`src/rtl/matrix_stream_packer.sv`:
```
// matrix_stream_packer: frames a row-major DIMxDIM entry stream into a held packed matrix word
// Ports: clk, rst (async, active-high)
//        in_data/in_valid/in_last/in_ready : entry stream, one entry per accept
//        A_new : packed matrix, entry (r,c) at [(DIM*r+c)*DATA_W +: DATA_W]
//        enable : matrix complete and held; mat_ack : consumer releases it
//        subdiag_nz : bit k = entry (k+1,k) nonzero; framing_err : one-cycle violation pulse
module matrix_stream_packer #(
   parameter int DATA_W = 16,
   parameter int DIM    = 4
) (
   input  logic                       clk,
   input  logic                       rst,
   input  logic [DATA_W-1:0]          in_data,
   input  logic                       in_valid,
   input  logic                       in_last,
   output logic                       in_ready,
   output logic [DIM*DIM*DATA_W-1:0]  A_new,
   output logic                       enable,
   input  logic                       mat_ack,
   output logic [DIM-2:0]             subdiag_nz,
   output logic                       framing_err
);
   localparam int N  = DIM*DIM;
   localparam int IW = $clog2(N);
   typedef enum logic {FILL, HOLD} state_t;
   state_t                r_state;
   logic [IW-1:0]         r_idx;
   logic [N*DATA_W-1:0]   r_a;
   logic [N*DATA_W-1:0]   w_a;
   logic [DIM-2:0]        r_sub;
   logic [DIM-2:0]        w_sub;
   logic                  r_err;
   logic                  w_acc;
   logic                  w_end;
   assign w_acc = in_valid && r_state == FILL;
   assign w_end = r_idx == IW'(N-1);
   // matrix contents as they will be after this edge, so the final entry counts toward subdiag_nz
   always_comb begin
      w_a = r_a;
      if (w_acc) w_a[r_idx*DATA_W +: DATA_W] = in_data;
   end
   for (genvar k = 0; k < DIM-1; k++) begin : g_sub
      assign w_sub[k] = |w_a[((DIM+1)*k+DIM)*DATA_W +: DATA_W];
   end
   always_ff @(posedge clk or posedge rst) begin
      if (rst) begin
         r_state <= FILL;
         r_idx   <= '0;
         r_a     <= '0;
         r_sub   <= '0;
         r_err   <= 1'b0;
      end else begin
         r_err <= 1'b0;
         r_a   <= w_a;
         if (r_state == FILL) begin
            if (w_acc) begin
               r_idx <= (w_end || in_last) ? '0 : r_idx + 1'b1;
               // error when in_last disagrees with the slot position
               r_err <= w_end ^ in_last;
               if (w_end) begin
                  r_state <= HOLD;
                  r_sub   <= w_sub;
               end
            end
         end else if (mat_ack) begin
            r_state <= FILL;
         end
      end
   end
   assign in_ready    = !rst && r_state == FILL;
   assign enable      = r_state == HOLD;
   assign A_new       = r_a;
   assign subdiag_nz  = r_sub;
   assign framing_err = r_err;
endmodule

```
`config.mk`:
```
export PLATFORM = asap7
export DESIGN_NAME = matrix_stream_packer
export DESIGN_NICKNAME = d
export VERILOG_FILES = /design/src/rtl/matrix_stream_packer.sv
export SDC_FILE = /design/constraint.sdc
export NUM_CORES = 1
export LEC_CHECK = 0
export ABC_AREA = 1
export ABC_CLOCK_PERIOD_IN_PS = 1280
export BUFFER_PORTS_ARGS = -buffer_cell BUFx2_ASAP7_75t_R
export CAP_MARGIN = 25
export CORE_MARGIN = 0.75
export CORE_UTILIZATION = 40
export CORNER = BC
export DETAILED_ROUTE_END_ITERATION = 7
export PLACE_DENSITY_LB_ADDON = 0.25
export SLEW_MARGIN = 20
export SYNTH_ARGS = -nofsm -noshare
export SYNTH_HDL_FRONTEND = slang
export SYNTH_SLANG_ARGS = --single-unit
```
`constraint.sdc`:
```
# times in ps, capacitances in fF
create_clock -name clk -period 1280 [get_ports clk]
set_clock_uncertainty 5 [all_clocks]
set_input_delay 256 -clock clk [delete_from_list [all_inputs] [get_ports clk]]
set_output_delay 256 -clock clk [all_outputs]
set_load 2 [all_outputs]
```
==> metrics, run 1 <==
outcome finished, final reports clean; Non-Filler Instances 1,980; Post-DRT Antenna Nets 0; H-tree depth 1; count leader, synth INVx1; Num Clock Sinks 265; Layout fillers 2,341; DR WL M3 2.25 mm; measured slew at the worst slew-check pin 246 ps; chip height 22.7 microns; largest net degree at the start of global routing 101; XOR/XNOR share of the synthesized area 0; full die area 516 sq um; total core area 446 sq um; # DRC 0; post-CTS setup buffers 0; Synth cell types 27; total track usage 0.107; async set-reset flop share out of synthesis 1.00; gr ovfl total 0; Final Power 0.901 mW; post-synth top area cell DFFASRHQNx1; PD cells 4060 mW/mm^2; worst hold path type reg -> reg; most frequent cells after synthesis INVx1, DFFASRHQNx1, AO21x1, NOR2x1, AND3x1; top cells by area, synth DFFASRHQNx1, AO21x1, INVx1; Netlist Area Pre-Place 180 sq um; post-synth top area share 0.558; maxcap violations 0; Tmin final 557 ps; Reg clk slew, reported paths 12 ps; via count 13,100; hold_ws 32.7 ps; post-CTS sizing 0; Seq/Total Area, Yosys 0.558; Inserted Clock Buffers 31; YS warnings 1; Vias/cell 6.59; Worst setup SP type input port; largest family of logic cells by synthesized area simple AND/OR/NAND/NOR gates; DRT M2 WL 1.70 mm; vias in the first global route 11,600; M4 WL post-DR 515 microns; Antenna Cells 0; CP Cell Sequence BUFx2 -> NAND3x2 -> INVx2 -> NAND2x1 -> NOR2x1 -> OAI21x1 -> NOR3x1 -> AOI21x1; post-route clock period utilization 0.435; worst endpoint required time 1335 ps; CP Capture Type flop; drt initial violations 325; post-synthesis cell count 1,275; RSZ-0062 raised after global routing false; DPL Wire Length 3.34 mm; critical path type in -> reg; CP max stage cell NAND2x1; Root Driver BUFx4; placed insts 1,925; Routed WL 4.62 mm; Layout Nets 1,829; # rows 78; final count of hold timing violations 0; share of layout cells above drive strength 1 0.224; Pleak 110 nW; Critical path buffers and inverters 2; die width 22.7 microns; critical path fanouts, max 41; Adder-Cell Fraction of Synth Area 0; Arrival @ worst endpoint 612 ps; Mapped Avg Cell Area 0.141 sq um; DR pass1 iterations 3; gpl congestion 0.561; final setup TNS 0 ps; io pins 283; #FFs+latches synth 265; Layout area overhead 23.2%; largest delay contributor family on the critical path simple AND/OR/NAND/NOR gates; first-pass GRT wire length 6.81 mm; Main synth FF type DFFASRHQNx1; Setup violations, final 0; hold buffers post-CTS 0; drt wl/cell 2.33 microns; simple-gate share of the synthesized area 0.178; max incr delay on CP 112 ps; clk buf depth 3; Fmax 1800 MHz; TritonCTS clock tree done; Initial Util 0.404; VDD IR max 2.10 mV; clock insertion delay at the later pin of the skew report 77 ps; post-synthesis compound-gate area fraction 0.156; Relative slew margins 0.233; count of pins over their slew limit 0; Port Buf Inserts 282
-- cell type report --
type                            instances  area (sq um)  area share
Timing Repair Buffer                  293          22.8       0.103
Inverter                              335          14.9      0.0670
Multi-Input combinational cell        617          60.1       0.271
Sequential cell                       265           100       0.453
Clock buffer                           49          7.55      0.0340
Tie cell                              265          11.6      0.0522
Tap cell                              156          4.55      0.0205
-- through the flow --
stage	util	setup WS [ps]	area [sq um]
2_1_floorplan	-	514	192
3_3_place_gp	0.476	651	212
3_5_place_dp	0.478	652	213
4_1_cts	0.495	724	221
5_1_grt	0.498	717	222
6_report	0.498	723	222
-- logic make-up after synthesis --
| kind of cell | Yosys count |
|---|---|
| buf+inv | 392 |
| simple gates | 332 |
| compound gates | 285 |
| flops | 265 |
| other cells | 1 |
-- report_power, final --
group          switching (mW)  total (mW)  internal [mW]
logic                   0.174       0.291          0.117
registers              0.0318       0.352          0.321
clock network           0.109       0.257          0.148
total                   0.315       0.901          0.586
-- placed cells by master (no fill, tap or decap), types with 35 or more instances in the layout --
master | Yosys | final
TIEHIx1 | 1 | 265
AO21x1 | 182 | 182
BUFx2 | 45 | 291
DFFASRHQNx1 | 265 | 265
AND3x1 | 73 | 73
BUFx8 | 0 | 35
INVx1 | 324 | 323
NAND2x1 | 62 | 62
OAI21x1 | 61 | 61
NOR2x1 | 143 | 143
-- worst reg2reg max path: stages (launching register included) --
cell         delay (ps)
DFFASRHQNx1          51
INVx2                21
NAND3x2              64
INVx2                76
NAND2x1             113
NOR2x1               46
OAI21x1              19
NOR3x1               16
AOI21x1               9
-- sequential cells by signal, summed over array words and instances (netlist names) --
signal and flops:
A_new 256, r_idx 4, subdiag_nz 3, enable 1
framing_err 1
-- final timing paths --
path	slack (ps)	startpoint	end	cells after the start
min in group asynchronous	187	rst	A_new[49]	2
max in group asynchronous	953	rst	A_new[202]	3
max	723	in_valid	subdiag_nz[1]	8
max reg2reg	845	r_idx[3]	subdiag_nz[1]	8
min reg2reg	33	A_new[28]	A_new[28]	1
min	33	A_new[28]	A_new[28]	1
-- per-layer routing --
metal	vias up	part of all wire	global-route usage
M5	0	0.034	0.0241
M1	4648	-	-
M3	877	0.49	0.217
M6	0	0	0
M4	200	0.11	0.0311
M2	7333	0.37	0.253
M7	-	0	0
(Power assumes the default switching activity.)
==> run 2, diff against run 1 <==
--- a/config.mk
+++ b/config.mk
@@ -5,8 +5,8 @@
 export SDC_FILE = /design/constraint.sdc
 export NUM_CORES = 1
 export LEC_CHECK = 0
-export ABC_AREA = 1
-export ABC_CLOCK_PERIOD_IN_PS = 1280
+export ABC_AREA = 0
+export ABC_CLOCK_PERIOD_IN_PS = 540
 export BUFFER_PORTS_ARGS = -buffer_cell BUFx2_ASAP7_75t_R
 export CAP_MARGIN = 25
 export CORE_MARGIN = 0.75
==> constraint.sdc (replaced) <==
# times in ps, capacitances in fF
create_clock -name clk -period 540 [get_ports clk]
set_clock_uncertainty 5 [all_clocks]
set_input_delay 108 -clock clk [delete_from_list [all_inputs] [get_ports clk]]
set_output_delay 108 -clock clk [all_outputs]
set_load 2 [all_outputs]
==> run 2 against run 1 <==
  * Die area down 2.6%
  * Wire length down 1.0%
  * Clock-buffer cell count up 6
  * Global-route usage about the same
  * Final area down 2.8%
  * Sequential cell count unchanged
  * Worst setup slack worse by 510 ps
  * Critical path type is now reg -> reg
  * Largest power group unchanged
==> metrics, run 2 <==
#FFs+latches synth 265 (unchanged); post-synthesis cell count 1,239 (was 1,275); Seq pwr share 0.400 (was 0.391); Worst setup SP type flop (was input port); most frequent cells after synthesis INVx1, DFFASRHQNx1, AO21x1, NOR2x1, BUFx2 (was INVx1, DFFASRHQNx1, AO21x1, NOR2x1, AND3x1); Fmax 3090 MHz; total track usage 0.107 (about the same); PD cells 11,400 mW/mm^2 (was 4060 mW/mm^2); Sw Share 0.323 (was 0.349); Inserted Clock Buffers 31 (unchanged); Tmin final 323 ps; VDD IR max 4.87 mV (was 2.10 mV); via count 12,800 (was 13,100); largest net degree at the start of global routing 99 (was 101); Clock Power Share 0.273 (was 0.285); Switch Pwr 0.797 mW (was 0.315 mW); worst endpoint required time 604 ps (was 1335 ps); Port Buf Inserts 282 (unchanged); DR pass1 iterations 5 (was 3); Vias/cell 6.65 (was 6.59); Layout Nets 1,768 (was 1,829); Setup violations, final 0 (unchanged); area occupied by multi-input gates 56.4 sq um (was 60.1 sq um); count leader, synth INVx1 (unchanged); placed cell area 206 sq um (was 213 sq um); maxcap violations 0 (unchanged); count of pins over their slew limit 0 (unchanged); clk buf depth 3 (unchanged); Layout fillers 2,287 (was 2,341); final count of hold timing violations 0 (unchanged); worst hold path type in -> async (was reg -> reg); first-pass GRT wire length 6.77 mm (was 6.81 mm); number of flip-flops in the largest register 256 (unchanged); Internal 1.67 mW (was 0.586 mW); Mapped Avg Cell Area 0.141 sq um (about the same); vias in the first global route 11,300 (was 11,600); CP Capture Type flop (unchanged); final core utilization 0.497 (was 0.498); H-tree depth 1 (unchanged); Reg area 100 sq um (unchanged); drt initial violations 407 (was 325); final instance area 216 sq um (was 222 sq um); Main synth FF type DFFASRHQNx1 (unchanged); final setup TNS 0 ps (unchanged); commonest non-fill, non-tap cell in the layout BUFx2 (was INVx1); post-route clock period utilization 0.598; post-synth top area cell DFFASRHQNx1 (unchanged); Arrival @ worst endpoint 387 ps (was 612 ps); outcome finished, final reports clean (unchanged); post-CTS sizing 0 (unchanged); Post-DRT Antenna Nets 0 (unchanged); chip height 22.4 microns (was 22.7 microns); Relative slew margins 0.264 (was 0.233); # rows 77 (was 78); total core area 434 sq um (was 446 sq um); commonest cells after routing, fill and taps aside BUFx2, INVx1, DFFASRHQNx1, TIEHIx1, AO21x1 (was INVx1, BUFx2, DFFASRHQNx1, TIEHIx1, AO21x1); share of layout cells above drive strength 1 0.278 (was 0.224); die width 22.4 microns (was 22.7 microns); critical path type reg -> reg (was in -> reg); Synth cell types 30 (was 27); DRT M2 WL 1.73 mm (was 1.70 mm); async set-reset flop share out of synthesis 1.00 (unchanged); YS warnings 1 (unchanged); post-synth top area share 0.574 (was 0.558); # DRC 0 (unchanged); Initial Util 0.403 (was 0.404); Comb pwr share 0.327 (was 0.323); Root Driver BUFx4 (unchanged); io pins 283 (unchanged); clock insertion delay at the later pin of the skew report 77 ps (about the same); DR WL M3 2.09 mm (was 2.25 mm); Seq/Total Area, Yosys 0.574 (was 0.558); critical path fanouts, max 14 (was 41); Pleak 109 nW (was 110 nW); Reg clk slew, reported paths 14 ps (was 12 ps); hold_ws 30.5 ps (was 32.7 ps); M4 WL post-DR 609 microns (was 515 microns); Layout area overhead 23.2% (about the same); Netlist Area Pre-Place 175 sq um (was 180 sq um); full die area 503 sq um (was 516 sq um); drt wl/cell 2.38 microns (was 2.33 microns); RSZ-0062 raised after global routing false (unchanged); DPL Wire Length 3.08 mm (was 3.34 mm); post-CTS setup buffers 0 (unchanged); measured slew at the worst slew-check pin 235 ps (was 246 ps); TritonCTS clock tree done (unchanged); Routed WL 4.58 mm (was 4.62 mm); hold buffers post-CTS 0 (unchanged); Num Clock Sinks 265 (unchanged); gr ovfl total 0 (unchanged); top cells by area, synth DFFASRHQNx1, AO21x1, INVx1 (unchanged); Antenna Cells 0 (unchanged); gpl congestion 0.558 (was 0.561)
-- run 2: changes by cell type after synthesis, sizes merged, moves of 16 or more --
cell   delta
OAI22    -16
AND3     -55
OAI21    -58
BUF      +20
AO21     +32
AND2     +59
NAND2    -20
OA21     +45
NAND3    -17
INV      -54
-- run 2: cell type report --
cell class / instances / share of cell area
flip-flops and latches: 265 / 0.466
multi-input cells: 615 / 0.262
repair buffers: 288 / 0.101
inverters: 281 / 0.0574
tie cells: 265 / 0.0537
clock buffers: 55 / 0.0402
well taps: 154 / 0.0208
-- run 2: logic make-up (layout without fill, tap and decap cells) --
logic type	Yosys count	after routing	share of synthesized area
buffers and inverters	358	624	0.104
flip-flops	265	265	0.574
AND/OR/NAND/NOR	324	324	0.169
AO/OA/AOI/OAI	291	291	0.154
other	1	265	0.000250
-- run 2: path summary, 6_finish.rpt --
check	start	to	slack, ps	depth (start not counted)
worst max-delay path	r_idx[0]	subdiag_nz[2]	217	6
worst min register to register	A_new[242]	A_new[242]	43	2
max in group asynchronous	rst	A_new[104]	363	4
min in group clk	mat_ack	enable	31	2
worst min-delay path	rst	A_new[192]	30	2
worst max register to register	r_idx[0]	subdiag_nz[2]	217	6
-- run 2: per-layer routing --
metal  track usage  share of wire  vias up
M3           0.202           0.46      976
M7               0              0        -
M5          0.0236          0.032        2
M1               -              -     4540
M6               0        0.00022        0
M4          0.0401           0.13      181
M2           0.265           0.38     7098
-- run 2: per-stage QoR --
| step | total power [mW] | setup slack [ps] | cells |
|---|---|---|---|
| 2_1_floorplan | 1.54 | 86.0 | 1503 |
| 3_3_place_gp | 1.80 | 207 | 1865 |
| 3_5_place_dp | 1.81 | 204 | 1865 |
| 4_1_cts | 2.48 | 204 | 1920 |
| 5_1_grt | 2.55 | 207 | 1923 |
| 6_report | 2.46 | 217 | 1923 |
-- run 2: critical path: stages, from the launching register on --
cell,delay (ps)
DFFASRHQNx1,75
AND4x1,67
NOR2x1,61
OR5x1,43
OA21x2,14
OR4x1,25
OA22x2,19
-- run 2: power by group through the flow --
stage,Combinational (mW),Clock [mW],Sequential (mW)
2_1_floorplan,0.558,0,0.986
3_3_place_gp,0.805,0,0.999
4_1_cts,0.812,0.678,0.986
3_5_place_dp,0.809,0,0.999
5_1_grt,0.848,0.705,0.995
6_report,0.806,0.672,0.986
==> run 3, diff against run 2 <==
--- a/config.mk
+++ b/config.mk
@@ -6,7 +6,7 @@
 export NUM_CORES = 1
 export LEC_CHECK = 0
 export ABC_AREA = 0
-export ABC_CLOCK_PERIOD_IN_PS = 540
+export ABC_CLOCK_PERIOD_IN_PS = 280
 export BUFFER_PORTS_ARGS = -buffer_cell BUFx2_ASAP7_75t_R
 export CAP_MARGIN = 25
 export CORE_MARGIN = 0.75
==> constraint.sdc (replaced) <==
# times in ps, capacitances in fF
create_clock -name clk -period 280 [get_ports clk]
set_clock_uncertainty 5 [all_clocks]
set_input_delay 56 -clock clk [delete_from_list [all_inputs] [get_ports clk]]
set_output_delay 56 -clock clk [all_outputs]
set_load 2 [all_outputs]
==> run 3 against run 2 <==
  * Sequential share of layout area fell by 1.1 points
  * Final area grew 2.5%
  * Global-route usage rose by 0.27 points
  * Wire length grew 2.6%
  * Worst setup slack lost 180 ps
  * Clock power up 100%
  * Via count is 1.9% higher
  * Non-clock buffer count increased by 58
  * Final cell count increased by 3.2%
  * Critical path depth shrank 1
  * Combinational power up 97%
  * First-iteration DRC count is 43% lower
==> metrics, run 3 (synthesis results as in run 2) <==
outcome finished, final reports clean (unchanged); Worst R2R Path Depth 5 (was 6); number of cells on the critical path 5 (was 6); Tmin final 248 ps (was 323 ps); total core area 434 sq um (unchanged); measured slew at the worst slew-check pin 186 ps (was 235 ps); # rows 77 (unchanged); setup ws final 32.4 ps (was 217 ps); via count 13,000 (was 12,800); worst reg2reg path startpoint enable (was r_idx[0]); H-tree depth 1 (unchanged); chip height 22.4 microns (unchanged); # DRC 0 (unchanged); Place WS 35.8 ps (was 204 ps); Num Clock Sinks 265 (unchanged); CP Launch Point enable (was r_idx[0]); Arrival @ worst endpoint 304 ps (was 387 ps); Vias/cell 6.57 (was 6.65); final count of hold timing violations 0 (unchanged); share of layout cells above drive strength 1 0.302 (was 0.278); critical path fanouts, max 17 (was 14); clk buf depth 3 (unchanged); Worst setup SP type flop (unchanged); DR pass1 iterations 3 (was 5); Fmax 4040 MHz (was 3090 MHz); critical path type reg -> reg (unchanged); final setup TNS 0 ps (unchanged); number of flip-flops in the largest register 256 (unchanged); Routed WL 4.69 mm (was 4.58 mm); hold_ws 4.74 ps (was 30.5 ps); Antenna Cells 0 (unchanged); commonest non-fill, non-tap cell in the layout BUFx2 (unchanged); total track usage 0.110 (was 0.107); count of pins over their slew limit 0 (unchanged); CP max stage cell DFFASRHQNx1 (unchanged); die width 22.4 microns (unchanged); RSZ-0062 raised after global routing false (unchanged); gr ovfl total 0 (unchanged); largest delay contributor family on the critical path simple AND/OR/NAND/NOR gates (unchanged); Layout fillers 2,287 (unchanged); commonest cells after routing, fill and taps aside BUFx2, INVx1, DFFASRHQNx1, TIEHIx1, AO21x1 (unchanged); post-route clock period utilization 0.884 (was 0.598); VDD IR max 7.82 mV (was 4.87 mV); post-CTS setup buffers 0 (unchanged); Layout Nets 1,826 (was 1,768); worst endpoint required time 336 ps (was 604 ps); PD cells 21,900 mW/mm^2 (was 11,400 mW/mm^2); CP Capture Type flop (unchanged); Port Buf Inserts 282 (unchanged); TritonCTS clock tree done (unchanged); Reg area 100 sq um (unchanged); first-pass GRT wire length 6.93 mm (was 6.77 mm); largest net degree at the start of global routing 131 (was 99); Initial Util 0.403 (unchanged); clock insertion delay at the later pin of the skew report 78 ps (was 77 ps); drt initial violations 231 (was 407); full die area 503 sq um (unchanged); Critical path buffers and inverters 1 (was 0); io pins 283 (unchanged); DPL Wire Length 3.21 mm (was 3.08 mm); CP Cell Sequence AND2x4 -> AND3x1 -> BUFx3 -> NAND2x1 -> OA21x2 (was AND4x1 -> NOR2x1 -> OR5x1 -> OA21x2 -> OR4x1 -> OA22x2); RR Endpoint A_new[141] (was subdiag_nz[2]); CP Capture Point A_new[141] (was subdiag_nz[2]); Setup violations, final 0 (unchanged); worst hold path type in -> reg (was in -> async); flop-to-flop setup slack 32 ps (was 217 ps); max incr delay on CP 60 ps (was 75 ps); Pleak 115 nW (was 109 nW); Root Driver BUFx4 (unchanged); Post-DRT Antenna Nets 0 (unchanged); maxcap violations 0 (unchanged); Layout area overhead 26.3% (was 23.2%); vias in the first global route 11,800 (was 11,300); gpl congestion 0.565 (was 0.558); final core utilization 0.509 (was 0.497); Reg clk slew, reported paths 13 ps (was 14 ps); Inserted Clock Buffers 31 (unchanged); area occupied by multi-input gates 56.4 sq um (unchanged); drt wl/cell 2.36 microns (was 2.38 microns); Relative slew margins 0.418 (was 0.264)
## run 3: cell types whose count changed in the layout (fill, tap and decap cells not counted)
| cell | change |
|---|---|
| BUFx12 | -1 |
| INVx3 | +1 |
| BUFx6f | +6 |
| BUFx10 | -1 |
| BUFx16f | -1 |
| BUFx24 | +1 |
| BUFx3 | +25 |
| BUFx2 | +26 |
| INVx4 | +2 |
| BUFx8 | +3 |
## run 3: timing repair
item,4_1_cts,5_1_grt
hold buffers,23,6
resized for setup,0,0
hold endpoints to repair,48,10
## run 3: final cells by class
cell class | instances | share of cell area
sequential | 265 | 0.454
inverter | 281 | 0.0560
clock buffer | 55 | 0.0406
tap | 154 | 0.0203
tie | 265 | 0.0524
multi-input combinational | 615 | 0.255
clock inverter | 3 | 0.00112
timing repair buffer | 346 | 0.120
## run 3: report_power, final
group          total, mW  switching [mW]  internal (mW)
Clock               1.36           0.531          0.827
Combinational       1.59           0.821          0.769
Sequential          1.89           0.216           1.68
Total               4.84            1.57           3.27
## run 3: how the worst min path moves through the flow
stage / start / endpoint / cells after the start
floorplan: A_new[222] / A_new[222] / 2
detailed placement: A_new[171] / A_new[171] / 2
CTS: in_data[10] / A_new[10] / 3
finish: in_data[4] / A_new[196] / 2
global route: in_data[4] / A_new[196] / 2
global placement: A_new[244] / A_new[244] / 2
## run 3: layer usage
metal | routed length (microns) | part of all wire | GRT usage
M2 | 1790 | 0.38 | 0.269
M5 | 150 | 0.032 | 0.0244
M7 | 0 | 0 | 0
M6 | 0 | 0 | 0
M4 | 588 | 0.13 | 0.0398
M3 | 2160 | 0.46 | 0.211
## run 3: per-stage QoR
stage	instance area, sq um	power [mW]	cells
5_1_grt	221	5.00	1984
3_5_place_dp	210	3.51	1897
3_3_place_gp	210	3.50	1897
4_1_cts	221	4.86	1978
2_1_floorplan	187	2.97	1503
6_report	221	4.84	1984
